==> src/rtl/rca_serial_add_ctrl_pkg.sv <==
// ---------------------------------------------------------------------------
// rca_serial_add_ctrl_pkg : shared FSM encoding and adder slice width
// Revision: 1.0
// ---------------------------------------------------------------------------
`default_nettype none

package rca_serial_add_ctrl_pkg;

  localparam int SLICE_W = 4;

  typedef enum logic [1:0] {
    IDLE = 2'd0,
    RUN  = 2'd1,
    DONE = 2'd2
  } state_t;

endpackage

`default_nettype wire

==> src/rtl/rca_serial_add_ctrl_ripple_carry_adder.sv <==
// ---------------------------------------------------------------------------
// ripple_carry_adder : purely combinational 4-bit ripple-carry adder slice
// Revision: 1.0
// ---------------------------------------------------------------------------
`default_nettype none

module ripple_carry_adder
  import rca_serial_add_ctrl_pkg::*;
(
  input  logic [SLICE_W-1:0] a,
  input  logic [SLICE_W-1:0] b,
  input  logic               cin,
  output logic [SLICE_W-1:0] s,
  output logic               cout
);

  logic [SLICE_W:0] w_c;

  assign w_c[0] = cin;

  for (genvar i = 0; i < SLICE_W; i++) begin : g_bit
    assign s[i]     = a[i] ^ b[i] ^ w_c[i];
    assign w_c[i+1] = (a[i] & b[i]) | (w_c[i] & (a[i] ^ b[i]));
  end

  assign cout = w_c[SLICE_W];

endmodule

`default_nettype wire

==> src/rtl/rca_serial_add_ctrl.sv <==
// ---------------------------------------------------------------------------
// rca_serial_add_ctrl : WIDTH-bit add by reusing one 4-bit slice per cycle
// Revision: 1.0
// ---------------------------------------------------------------------------
`default_nettype none

module rca_serial_add_ctrl
  import rca_serial_add_ctrl_pkg::*;
#(
  parameter int WIDTH = 16
) (
  input  logic             clk,
  input  logic             rst,
  input  logic             start,
  input  logic [WIDTH-1:0] a,
  input  logic [WIDTH-1:0] b,
  input  logic             cin,
  output logic             busy,
  output logic             done,
  output logic [WIDTH-1:0] sum,
  output logic             cout
);

  localparam int NSLICE = WIDTH / SLICE_W;
  localparam int CNT_W  = (NSLICE > 1) ? $clog2(NSLICE) : 1;
  localparam logic [CNT_W-1:0] C_CNT_LAST = CNT_W'(NSLICE - 1);

  state_t             r_state;
  state_t             w_state_nxt;
  logic [WIDTH-1:0]   r_a;
  logic [WIDTH-1:0]   r_b;
  logic [WIDTH-1:0]   r_sum;
  logic               r_carry;
  logic               r_cout;
  logic [CNT_W-1:0]   r_cnt;
  logic [SLICE_W-1:0] w_s;
  logic               w_co;

  ripple_carry_adder u_rca (
    .a    (r_a[SLICE_W-1:0]),
    .b    (r_b[SLICE_W-1:0]),
    .cin  (r_carry),
    .s    (w_s),
    .cout (w_co)
  );

  always_comb begin
    w_state_nxt = r_state;
    busy        = 1'b0;
    done        = 1'b0;
    case (r_state)
      IDLE: begin
        if (start) w_state_nxt = RUN;
      end
      RUN: begin
        busy = 1'b1;
        if (r_cnt == C_CNT_LAST) w_state_nxt = DONE;
      end
      DONE: begin
        busy        = 1'b1;
        done        = 1'b1;
        w_state_nxt = IDLE;
      end
      default: w_state_nxt = IDLE;
    endcase
  end

  always_ff @(posedge clk) begin
    if (rst) begin
      r_state <= IDLE;
      r_a     <= '0;
      r_b     <= '0;
      r_sum   <= '0;
      r_carry <= 1'b0;
      r_cout  <= 1'b0;
      r_cnt   <= '0;
    end else begin
      r_state <= w_state_nxt;
      case (r_state)
        IDLE: begin
          if (start) begin
            r_a     <= a;
            r_b     <= b;
            r_carry <= cin;
            r_cnt   <= '0;
            r_sum   <= '0;
          end
        end
        RUN: begin
          // Slice results enter at the top so the LS nibble ends at bit 0.
          r_sum   <= (r_sum >> SLICE_W) | (WIDTH'(w_s) << (WIDTH - SLICE_W));
          r_a     <= r_a >> SLICE_W;
          r_b     <= r_b >> SLICE_W;
          r_carry <= w_co;
          r_cnt   <= r_cnt + CNT_W'(1);
          if (r_cnt == C_CNT_LAST) r_cout <= w_co;
        end
        default: ;
      endcase
    end
  end

  assign sum  = r_sum;
  assign cout = r_cout;

endmodule

`default_nettype wire

==> config.mk <==
export PLATFORM = asap7
export DESIGN_NAME = rca_serial_add_ctrl
export DESIGN_NICKNAME = d
export VERILOG_FILES = /design/src/rtl/rca_serial_add_ctrl_pkg.sv /design/src/rtl/rca_serial_add_ctrl_ripple_carry_adder.sv /design/src/rtl/rca_serial_add_ctrl.sv
export SDC_FILE = /design/constraint.sdc
export NUM_CORES = 1
export LEC_CHECK = 0
export ABC_CLOCK_PERIOD_IN_PS = 220
export BUFFER_PORTS_ARGS = -buffer_cell BUFx2_ASAP7_75t_R
export CAP_MARGIN = 40
export CORE_MARGIN = 2
export CORE_UTILIZATION = 40
export CORNER = BC
export DETAILED_ROUTE_END_ITERATION = 10
export GPL_TIMING_DRIVEN = 1
export PLACE_DENSITY_LB_ADDON = 0.25
export SLEW_MARGIN = 20
export SYNTH_ARGS = -nofsm -noshare
export SYNTH_HDL_FRONTEND = slang
export SYNTH_SLANG_ARGS = --single-unit
==> constraint.sdc <==
# times in ps, capacitances in fF
create_clock -name clk -period 220 [get_ports clk]
set_clock_uncertainty 5 [all_clocks]
set_input_delay 33 -clock clk [delete_from_list [all_inputs] [get_ports clk]]
set_output_delay 33 -clock clk [all_outputs]
set_load 10 [all_outputs]
==> impl_metrics.csv, run 1 <==
group,metric,value,unit
die,core,86.75,sq um
synthesis,synth_seq_area_share,0.4351,
place,pre_cts_slack,-4.963,ps
drt,highest_layer,"M5",
drt,drt_first_pass_iters,4,
final_layout,postLayoutCoreUtil,0.4817,
drt,drc,0,
synthesis,synthesis.area,36.19,sq um
drt,drt_iter0_drc,83,
setup_path,path_class,"reg2reg",
outcome,violations,"setup timing",
sta,setup_ws,-1.732,ps
global_routing,grt.total_usage,0.04401,
final_layout,fin_area,41.79,sq um
outcome,outcome,"finished, violations left",
global_routing,grt_pass1_vias,2104,
sta,setup_violations,1,
cts,clock_sinks,54,
sta,rsz0062_at_grt,"yes",
hold_path,hp-class,"in2reg",
place,io_buffers,54,
setup_path,cp_max_fo,2,
final_layout,syn_to_final_growth,15.47,%
cts,cts_tree,"built",
sta,fmax,4.510,GHz
synthesis,synth.distinct_cells,24,
drt,wl_m4,77,um
sta,finalHoldViolCount,0,
setup_path,crit_arrival,251,ps
synthesis,ys_warn_count,1,
cts,ctsRootBufferMaster,"BUFx2",
setup_path,cp-end-kind,"register",
die,initial_core_util,0.4171,
synthesis,synth_largest_area_cell,"DFFHQNx1",
power_and_ir_drop,p_int,504.0,uW
sta,period_minus_slack,221.7,ps
drt,wl_m3,272,um
power_and_ir_drop,power_switching,208.9,uW
drt,vias,2197,
final_layout,fillers,444,
die,ios,55,
sta,max_slew_margin,0.7417,
drt,ant_nets,0,
synthesis,synth_area_leaders,"DFFHQNx1 (44%), AOI221x1 (13%), OA21x2 (7.3%)",
die,rows,34,
die,dieArea,182.5,sq um
sta,period_share,1.008,
final_layout,regArea,15.75,sq um
final_layout,drive_above_1_share,0.3946,
cts,htree_num_levels,2,
drt,wl,648,um
power_and_ir_drop,switching_share,0.2930,
sta,tns,-1.732,ps
drt,wire_per_inst,1.766,um
die,die_x,13.51,um
power_and_ir_drop,p_clk_frac,0.212,
run,cap_violations,0,
final_layout,num-nets-final,339,
drt,m2_length,275,um
synthesis,ys_seq_elements,54,
cts,clk_pin_slew,33,ps
global_routing,grt_pass1_wl,1.060,mm
final_layout,diodes,0,
synthesis,synth_top_area_share,0.4351,
power_and_ir_drop,p_comb_frac,0.206,
cts,numCtsBuffers,5,
die,die_height,13.51,um
power_and_ir_drop,power.share.sequential,0.582,
synthesis,synth_cells,247,
power_and_ir_drop,powerDensity,17060,nW/um^2
cts,clk_latency,41,ps
place,placed_cell_area,41.17,sq um
power_and_ir_drop,vdd_ir_drop_max,4566,uV
setup_path,startpoint_type,"register",
setup_path,worstPathRequired,249,ps
cts,cts_buffer_depth,2,
global_routing,overflow,0,
sta,worstMarginPinSlew,82.67,ps
setup_path,reg2reg_depth,10,
global_routing,grt_max_degree,28,
synthesis,avgSynthCellArea,0.1465,sq um
final_layout,multi_input_area,16.77,sq um
sta,drv_slew,0,
place,hpwl,492.7,um
place,place_congestion,0.5386,
power_and_ir_drop,leakage,0.02170,uW
synthesis,syn_nets,287,
drt,avgViaCountPerCell,5.986,
hold_path,hold_depth,3,
## what timing repair did
item,CTS,global route
gates resized for setup,0,1
hold buffers,0,0
hold endpoints to repair,0,0
pin swaps,0,1
setup buffers,1,0
endpoints found under the setup margin,1,2
## cell type report
| type | count | share of cell area |
|---|---|---|
| Clock buffer | 7 | 0.01221 |
| Inverter | 40 | 0.04361 |
| Multi-Input combinational cell | 133 | 0.4013 |
| Sequential cell | 54 | 0.3768 |
| Tap cell | 68 | 0.04745 |
| Timing Repair Buffer | 65 | 0.1186 |
## cell usage after synthesis, drive strengths merged
cell / instances
AND2: 9
AND3: 3
AO21: 3
AO22: 8
AOI221: 23
BUF: 20
DFFHQN: 54
FA: 4
INV: 40
NAND2: 26
NOR2: 1
OA21: 26
OA211: 4
OAI21: 2
OAI22: 16
OR2: 3
OR3: 3
OR4: 1
XOR2: 1
## layer usage
layer | up-vias | GRT usage
M4 | 20 | 0.02862
M7 | - | 0
M3 | 97 | 0.07303
M6 | 0 | 0
M2 | 1141 | 0.1040
M5 | 0 | 0.01208
M1 | 939 | -
## flip-flops by register name, indices dropped and copies added, names as in the netlist
signal and cells:
sum 16, r_b 16, r_a 16, r_carry 1, cout 1, r_state 2
r_cnt 2
## layout by cell type (no fill, tap or decap), types with 4 or more instances in the layout
cell / instances
AND2x2: 9
AO22x1: 8
AOI221x1: 23
BUFx2: 61
BUFx3: 10
DFFHQNx1: 54
FAx1: 4
INVx1: 38
NAND2x1: 25
OA211x2: 4
OA21x2: 26
OAI22x1: 16
## metrics by stage
stage	cells	total power [uW]	hold WS (ps)
detailed placement	359	575.6	30.56
global placement	359	574.9	30.32
CTS	367	717.2	1.961
global route	367	736.6	0.3119
floorplan	247	548.8	29.57
finish	367	713.0	3.096
## power groups by stage
| stage | Clock (uW) | Combinational, uW | Sequential (uW) |
|---|---|---|---|
| finish | 151 | 147 | 415 |
| global route | 166 | 154 | 417 |
| CTS | 154 | 148 | 415 |
| detailed placement | 0 | 147 | 429 |
| global placement | 0 | 146 | 429 |
| floorplan | 0 | 123 | 426 |
## worst paths after layout
| kind | slack [ps] | end | start |
|---|---|---|---|
| worst min register to register | 32 | sum[1] | sum[1] |
| worst max-delay path | -2 | r_carry | r_b[0] |
| worst min-delay path | 3 | r_a[4] | a[4] |
| worst max register to register | -2 | r_carry | r_b[0] |
## critical path, cell delays in order, from the launching register on
cell and delay (ps):
DFFHQNx1 45, INVx2 10, FAx1 18, FAx1 21
INVx1 14, FAx1 19, INVx1 13, FAx1 20
AND3x1 21, AO21x1 12, OA21x2 15
## cells by family (layout without fill, tap and decap cells)
kind of cell,Yosys count,after routing,share of synthesized area
AO/OA/AOI/OAI,82,82,0.3231
buffers and inverters,60,112,0.1015
flip-flops,54,54,0.4351
AND/OR/NAND/NOR,46,46,0.1132
adder cells (fa/ha/maj),4,4,0.02256
XOR/XNOR,1,1,0.004432
Note: power is estimated with default switching activity, not from simulation.
==> run 2: changes to the inputs <==
Settings changed: HOLD_SLACK_MARGIN from default to 10.0.
==> run 2 against run 1 <==
Compared with the run above: the run still ends with setup timing unresolved; critical path type unchanged; non-clock buffer count rose by 32; worst setup slack got worse by 0.55 ps; combinational power rose by 8%; highest routed layer unchanged; total power rose by 1.9%; routed wire length rose by 3.2%; die area did not move; count of clock-buffer cells in the layout did not move; register-to-register slack barely moved; sequential share of layout area fell by 2.0 points; global-route usage rose by 0.11 points; critical path depth did not move; largest power group unchanged; cell count rose by 8.7%.
==> impl_metrics.csv, run 2 (synthesized netlist as in run 1, its figures left out) <==
group,metric,value,unit
outcome,outcome,"finished, violations left",
outcome,violations,"setup timing",
final_layout,num-nets-final,371,
sta,hold_slack,13.49,ps
sta,fmax,4.499,GHz
run,cap_violations,0,
cts,clk_pin_slew,32,ps
final_layout,diodes,0,
setup_path,startpoint_type,"register",
setup_path,worstPathCellList,"INVx2 -> FAx1 -> FAx1 -> INVx1 -> FAx1 -> INVx1 -> FAx1 -> AND3x1 -> AO21x1 -> OA21x2",
sta,drv_slew,0,
final_layout,postLayoutCoreUtil,0.5086,
sta,rsz0062_at_grt,"yes",
setup_path,cp_max_fo,2,
setup_path,slowest_stage,"DFFHQNx1",
final_layout,multi_input_area,16.77,sq um
final_layout,regArea,15.75,sq um
sta,max_slew_margin,0.7385,
die,initial_core_util,0.4171,
die,rows,34,
final_layout,final_common_cell,"BUFx2",
cts,clock_sinks,54,
setup_path,cp_common_cell,"FAx1",
setup_path,slowest_delay,45,ps
global_routing,overflow,0,
final_layout,fillers,434,
final_layout,drive_above_1_share,0.4532,
power_and_ir_drop,vdd_ir_drop_max,4615,uV
drt,drt_iter0_drc,86,
power_and_ir_drop,leakage,0.02309,uW
place,hpwl,492.7,um
power_and_ir_drop,powerDensity,16460,nW/um^2
drt,drt_first_pass_iters,3,
cts,clk_latency,42,ps
global_routing,grt_max_degree,28,
die,core,86.75,sq um
setup_path,cp-end-kind,"register",
drt,wire_per_inst,1.677,um
cts,numCtsBuffers,5,
global_routing,grt_pass1_wl,1.101,mm
cts,ctsRootBufferMaster,"BUFx2",
cts,cts_tree,"built",
cts,htree_num_levels,2,
sta,setup_ws,-2.277,ps
die,die_height,13.51,um
place,io_buffers,54,
drt,ant_nets,0,
place,place_congestion,0.5386,
drt,drc,0,
sta,worstMarginPinSlew,83.67,ps
global_routing,grt_pass1_vias,2245,
drt,wl,669,um
sta,period_minus_slack,222.3,ps
die,dieArea,182.5,sq um
setup_path,worstPathRequired,249,ps
hold_path,hp-class,"in2reg",
die,ios,55,
die,die_x,13.51,um
setup_path,crit_arrival,251,ps
drt,avgViaCountPerCell,5.867,
sta,setup_violations,1,
final_layout,layout_common_cells,"BUFx2 (93), DFFHQNx1 (54), INVx1 (38)",
sta,period_share,1.010,
sta,finalHoldViolCount,0,
final_layout,syn_to_final_growth,21.92,%
cts,cts_buffer_depth,2,
setup_path,path_class,"reg2reg",
drt,vias,2341,
global_routing,grt.total_usage,0.04515,
-- run 2: changes by cell type in the layout (fill, tap and decap cells not counted) --
cell / change
BUFx2: +32
-- run 2: worst max-delay path, delay by kind of cell, from the launching register on --
family          cells  cell delay, ps
buf+inv             3              37
compound gates      2              27
flops               1              45
fa+ha+maj           4              79
simple gates        1              21
-- run 2: worst paths after layout --
path | endpoint | startpoint | slack [ps] | depth (start not counted)
max | r_carry | r_b[0] | -2 | 10
min | r_carry | cin | 13 | 3
max reg2reg | r_carry | r_b[0] | -2 | 10
min reg2reg | sum[1] | sum[1] | 32 | 1
-- run 2: timing repair --
action                     in CTS  in global routing
hold endpoints to repair       32                  0
setup endpoints to repair       1                  2
hold buffers                   32                  0
resized for setup               0                  1
setup buffers                   1                  0
gates cloned                    0                  0
pin swaps                       0                  1
-- run 2: area by class of cell --
cell class	instances	area share
Clock buffer	7	0.01157
Inverter	40	0.04131
Multi-Input combinational cell	133	0.3800
Sequential cell	54	0.3569
Tap cell	68	0.04494
Timing Repair Buffer	97	0.1652
-- run 2: where the power goes --
part / switching, uW / internal, uW
logic: 84.5 / 74.8
registers: 18.8 / 396
clock network: 109 / 42.7
total: 213 / 513
-- run 2: through the flow --
stage / power, uW / std cells / area, sq um / setup TNS, ps / worst slack [ps]
detailed placement: 575.6 / 359 / 41.17 / -4.963 / -4.963
CTS: 729.5 / 399 / 44.10 / -4.041 / -4.041
global placement: 574.9 / 359 / 41.17 / 0 / 2.953
global route: 749.6 / 399 / 44.12 / -12.56 / -12.52
finish: 726.2 / 399 / 44.12 / -2.277 / -2.277
floorplan: 548.8 / 247 / 36.19 / 0 / 5.769
-- run 2: routing by layer --
metal	track usage	up-vias	wire [um]
M4	0.02184	20	58
M6	0	0	0
M5	0.01320	0	25
M2	0.1098	1228	297
M3	0.07736	90	287
M7	0	-	0
M1	-	1003	-
==> run 3: changes to the inputs <==
Settings changed: CTS_BUF_LIST from default to BUFx8_ASAP7_75t_R, PLACE_DENSITY from default to 0.68, PLACE_DENSITY_LB_ADDON 0.25 to default, REMOVE_ABC_BUFFERS from default to 1.
==> run 3 against run 2 <==
Compared with the run above: the flow now finishes without violations; first-iteration DRC count down 16%; count of clock-buffer cells in the layout down 1; cell count down 3.5%; cell area down 0.86%; fmax up 4.4%; via count down 1.3%; critical path depth unchanged; combinational power down 3%; die area unchanged; non-clock buffer count down 14; utilization down 0.44 points; largest cell class unchanged; highest routed layer unchanged.
==> impl_metrics.csv, run 3 (synthesized netlist as in run 1, its figures left out) <==
group,metric,value,unit
setup_path,worstPathCellList,"INVx2 -> FAx1 -> FAx1 -> INVx1 -> FAx1 -> INVx1 -> FAx1 -> AND3x1 -> AO21x1 -> OA21x2",
hold_path,hold_start,"b[0]",
setup_path,cp_common_cell,"FAx1",
setup_path,cp-end-kind,"register",
final_layout,num-nets-final,357,
drt,drt_first_pass_iters,3,
setup_path,r2r_start,"r_b[0]",
die,die_height,13.51,um
sta,hold_slack,10.20,ps
sta,rsz0062_at_grt,"yes",
drt,wire_per_inst,1.683,um
drt,vias,2310,
final_layout,fillers,422,
sta,period_minus_slack,212.8,ps
cts,cts_tree,"built",
sta,fmax,4.698,GHz
drt,m2_length,297,um
run,cap_violations,0,
final_layout,diodes,0,
sta,period_share,0.9675,
setup_path,reg2reg_slack,7,ps
drt,ant_nets,0,
power_and_ir_drop,powerDensity,18610,nW/um^2
sta,finalHoldViolCount,0,
final_layout,syn_to_final_growth,20.87,%
setup_path,cp_max_fo,2,
hold_path,hold_depth,3,
setup_path,slowest_stage,"DFFHQNx1",
sta,worstMarginPinSlew,81.85,ps
global_routing,overflow,0,
place,placed_cell_area,41.14,sq um
global_routing,grt_pass1_wl,1.061,mm
outcome,outcome,"complete, no violations",
drt,wl_m4,68,um
cts,clock_sinks,54,
drt,drc,0,
cts,ctsRootBufferMaster,"BUFx8",
cts,numCtsBuffers,5,
die,dieArea,182.5,sq um
die,rows,34,
global_routing,grt_max_degree,42,
cts,cts_buffer_depth,2,
global_routing,grt_pass1_vias,2213,
final_layout,drive_above_1_share,0.4290,
cts,clk_pin_slew,14,ps
final_layout,fin_cells,385,
global_routing,grt.total_usage,0.04358,
cts,htree_num_levels,2,
setup_path,path_class,"reg2reg",
cts,clk_latency,38,ps
power_and_ir_drop,leakage,0.02314,uW
place,place_congestion,0.5279,
setup_path,crit_arrival,239,ps
place,pre_cts_slack,-0.6556,ps
final_layout,fin_area,43.74,sq um
hold_path,whs_endpoint,"r_b[0]",
place,placed_cells,358,
drt,wl,648,um
die,die_x,13.51,um
setup_path,worstPathRequired,246,ps
setup_path,cp_top_family,"adder cells",
final_layout,final_common_cell,"BUFx2",
setup_path,worstReg2RegEnd,"r_carry",
sta,setup_ws,7.156,ps
place,hpwl,471.4,um
setup_path,crit_buf_inv,3,
setup_path,startpoint_type,"register",
sta,setup_violations,0,
drt,avgViaCountPerCell,6.000,
drt,wl_m3,259,um
power_and_ir_drop,vdd_ir_drop_max,4610,uV
sta,drv_slew,0,
setup_path,reg2reg_depth,10,
hold_path,hp-class,"in2reg",
setup_path,slowest_delay,42,ps
place,io_buffers,54,
die,initial_core_util,0.4171,
sta,max_slew_margin,0.7442,
die,ios,55,
final_layout,layout_common_cells,"BUFx2 (74), DFFHQNx1 (54), INVx1 (38)",
die,core,86.75,sq um
drt,drt_iter0_drc,72,
[run 3: routing by layer]
layer / track usage / share of wire
M2: 0.1052 / 0.46
M3: 0.07320 / 0.40
M4: 0.02556 / 0.10
M5: 0.01096 / 0.034
M6: 0 / 0
M7: 0 / 0
[run 3: worst max-delay path by stage]
| stage | from | end | slack [ps] | depth (start not counted) |
|---|---|---|---|---|
| after floorplan | r_state[0] | r_carry | -35 | 4 |
| after global placement | r_b[0] | r_carry | 2 | 10 |
| after detailed placement | r_b[0] | r_carry | -0.7 | 10 |
| after CTS | r_b[0] | r_carry | 3 | 10 |
| after global routing | r_a[0] | r_carry | -3 | 10 |
| final | r_b[0] | r_carry | 7 | 10 |
[run 3: power breakdown]
part           internal (uW)  switching [uW]
Sequential               398            18.6
Combinational           70.6            83.0
Clock                    126             118
Total                    595             219
[run 3: per-stage QoR]
stage                       util  setup TNS (ps)  power (uW)
after floorplan                -           -1260       536.6
after global placement    0.4743               0       574.0
after detailed placement  0.4743         -0.6556       574.8
after CTS                 0.5015               0       818.4
after global routing      0.5042          -2.580       837.9
final                     0.5042               0       814.1
[run 3: what timing repair did]
action                                  in CTS  in global routing
hold buffers                                17                  3
endpoints found under the hold margin       17                  3
setup buffers                                0                  0
endpoints found under the setup margin       0                  1
resized for setup                            0                  1
[run 3: final cells by class]
type | count | area [sq um] | share of cell area
inverters | 40 | 1.823 | 0.04167
repair buffers | 83 | 6.299 | 0.1440
multi-input cells | 133 | 16.77 | 0.3833
flip-flops and latches | 54 | 15.75 | 0.3600
well taps | 68 | 1.983 | 0.04533
clock inverters | 1 | 0.07290 | 0.001667
clock buffers | 6 | 1.050 | 0.02400
[run 3: tightest hold or removal path: stages]
cell	delay (ps)
BUFx2	11
NAND2x1	8
AOI221x1	11
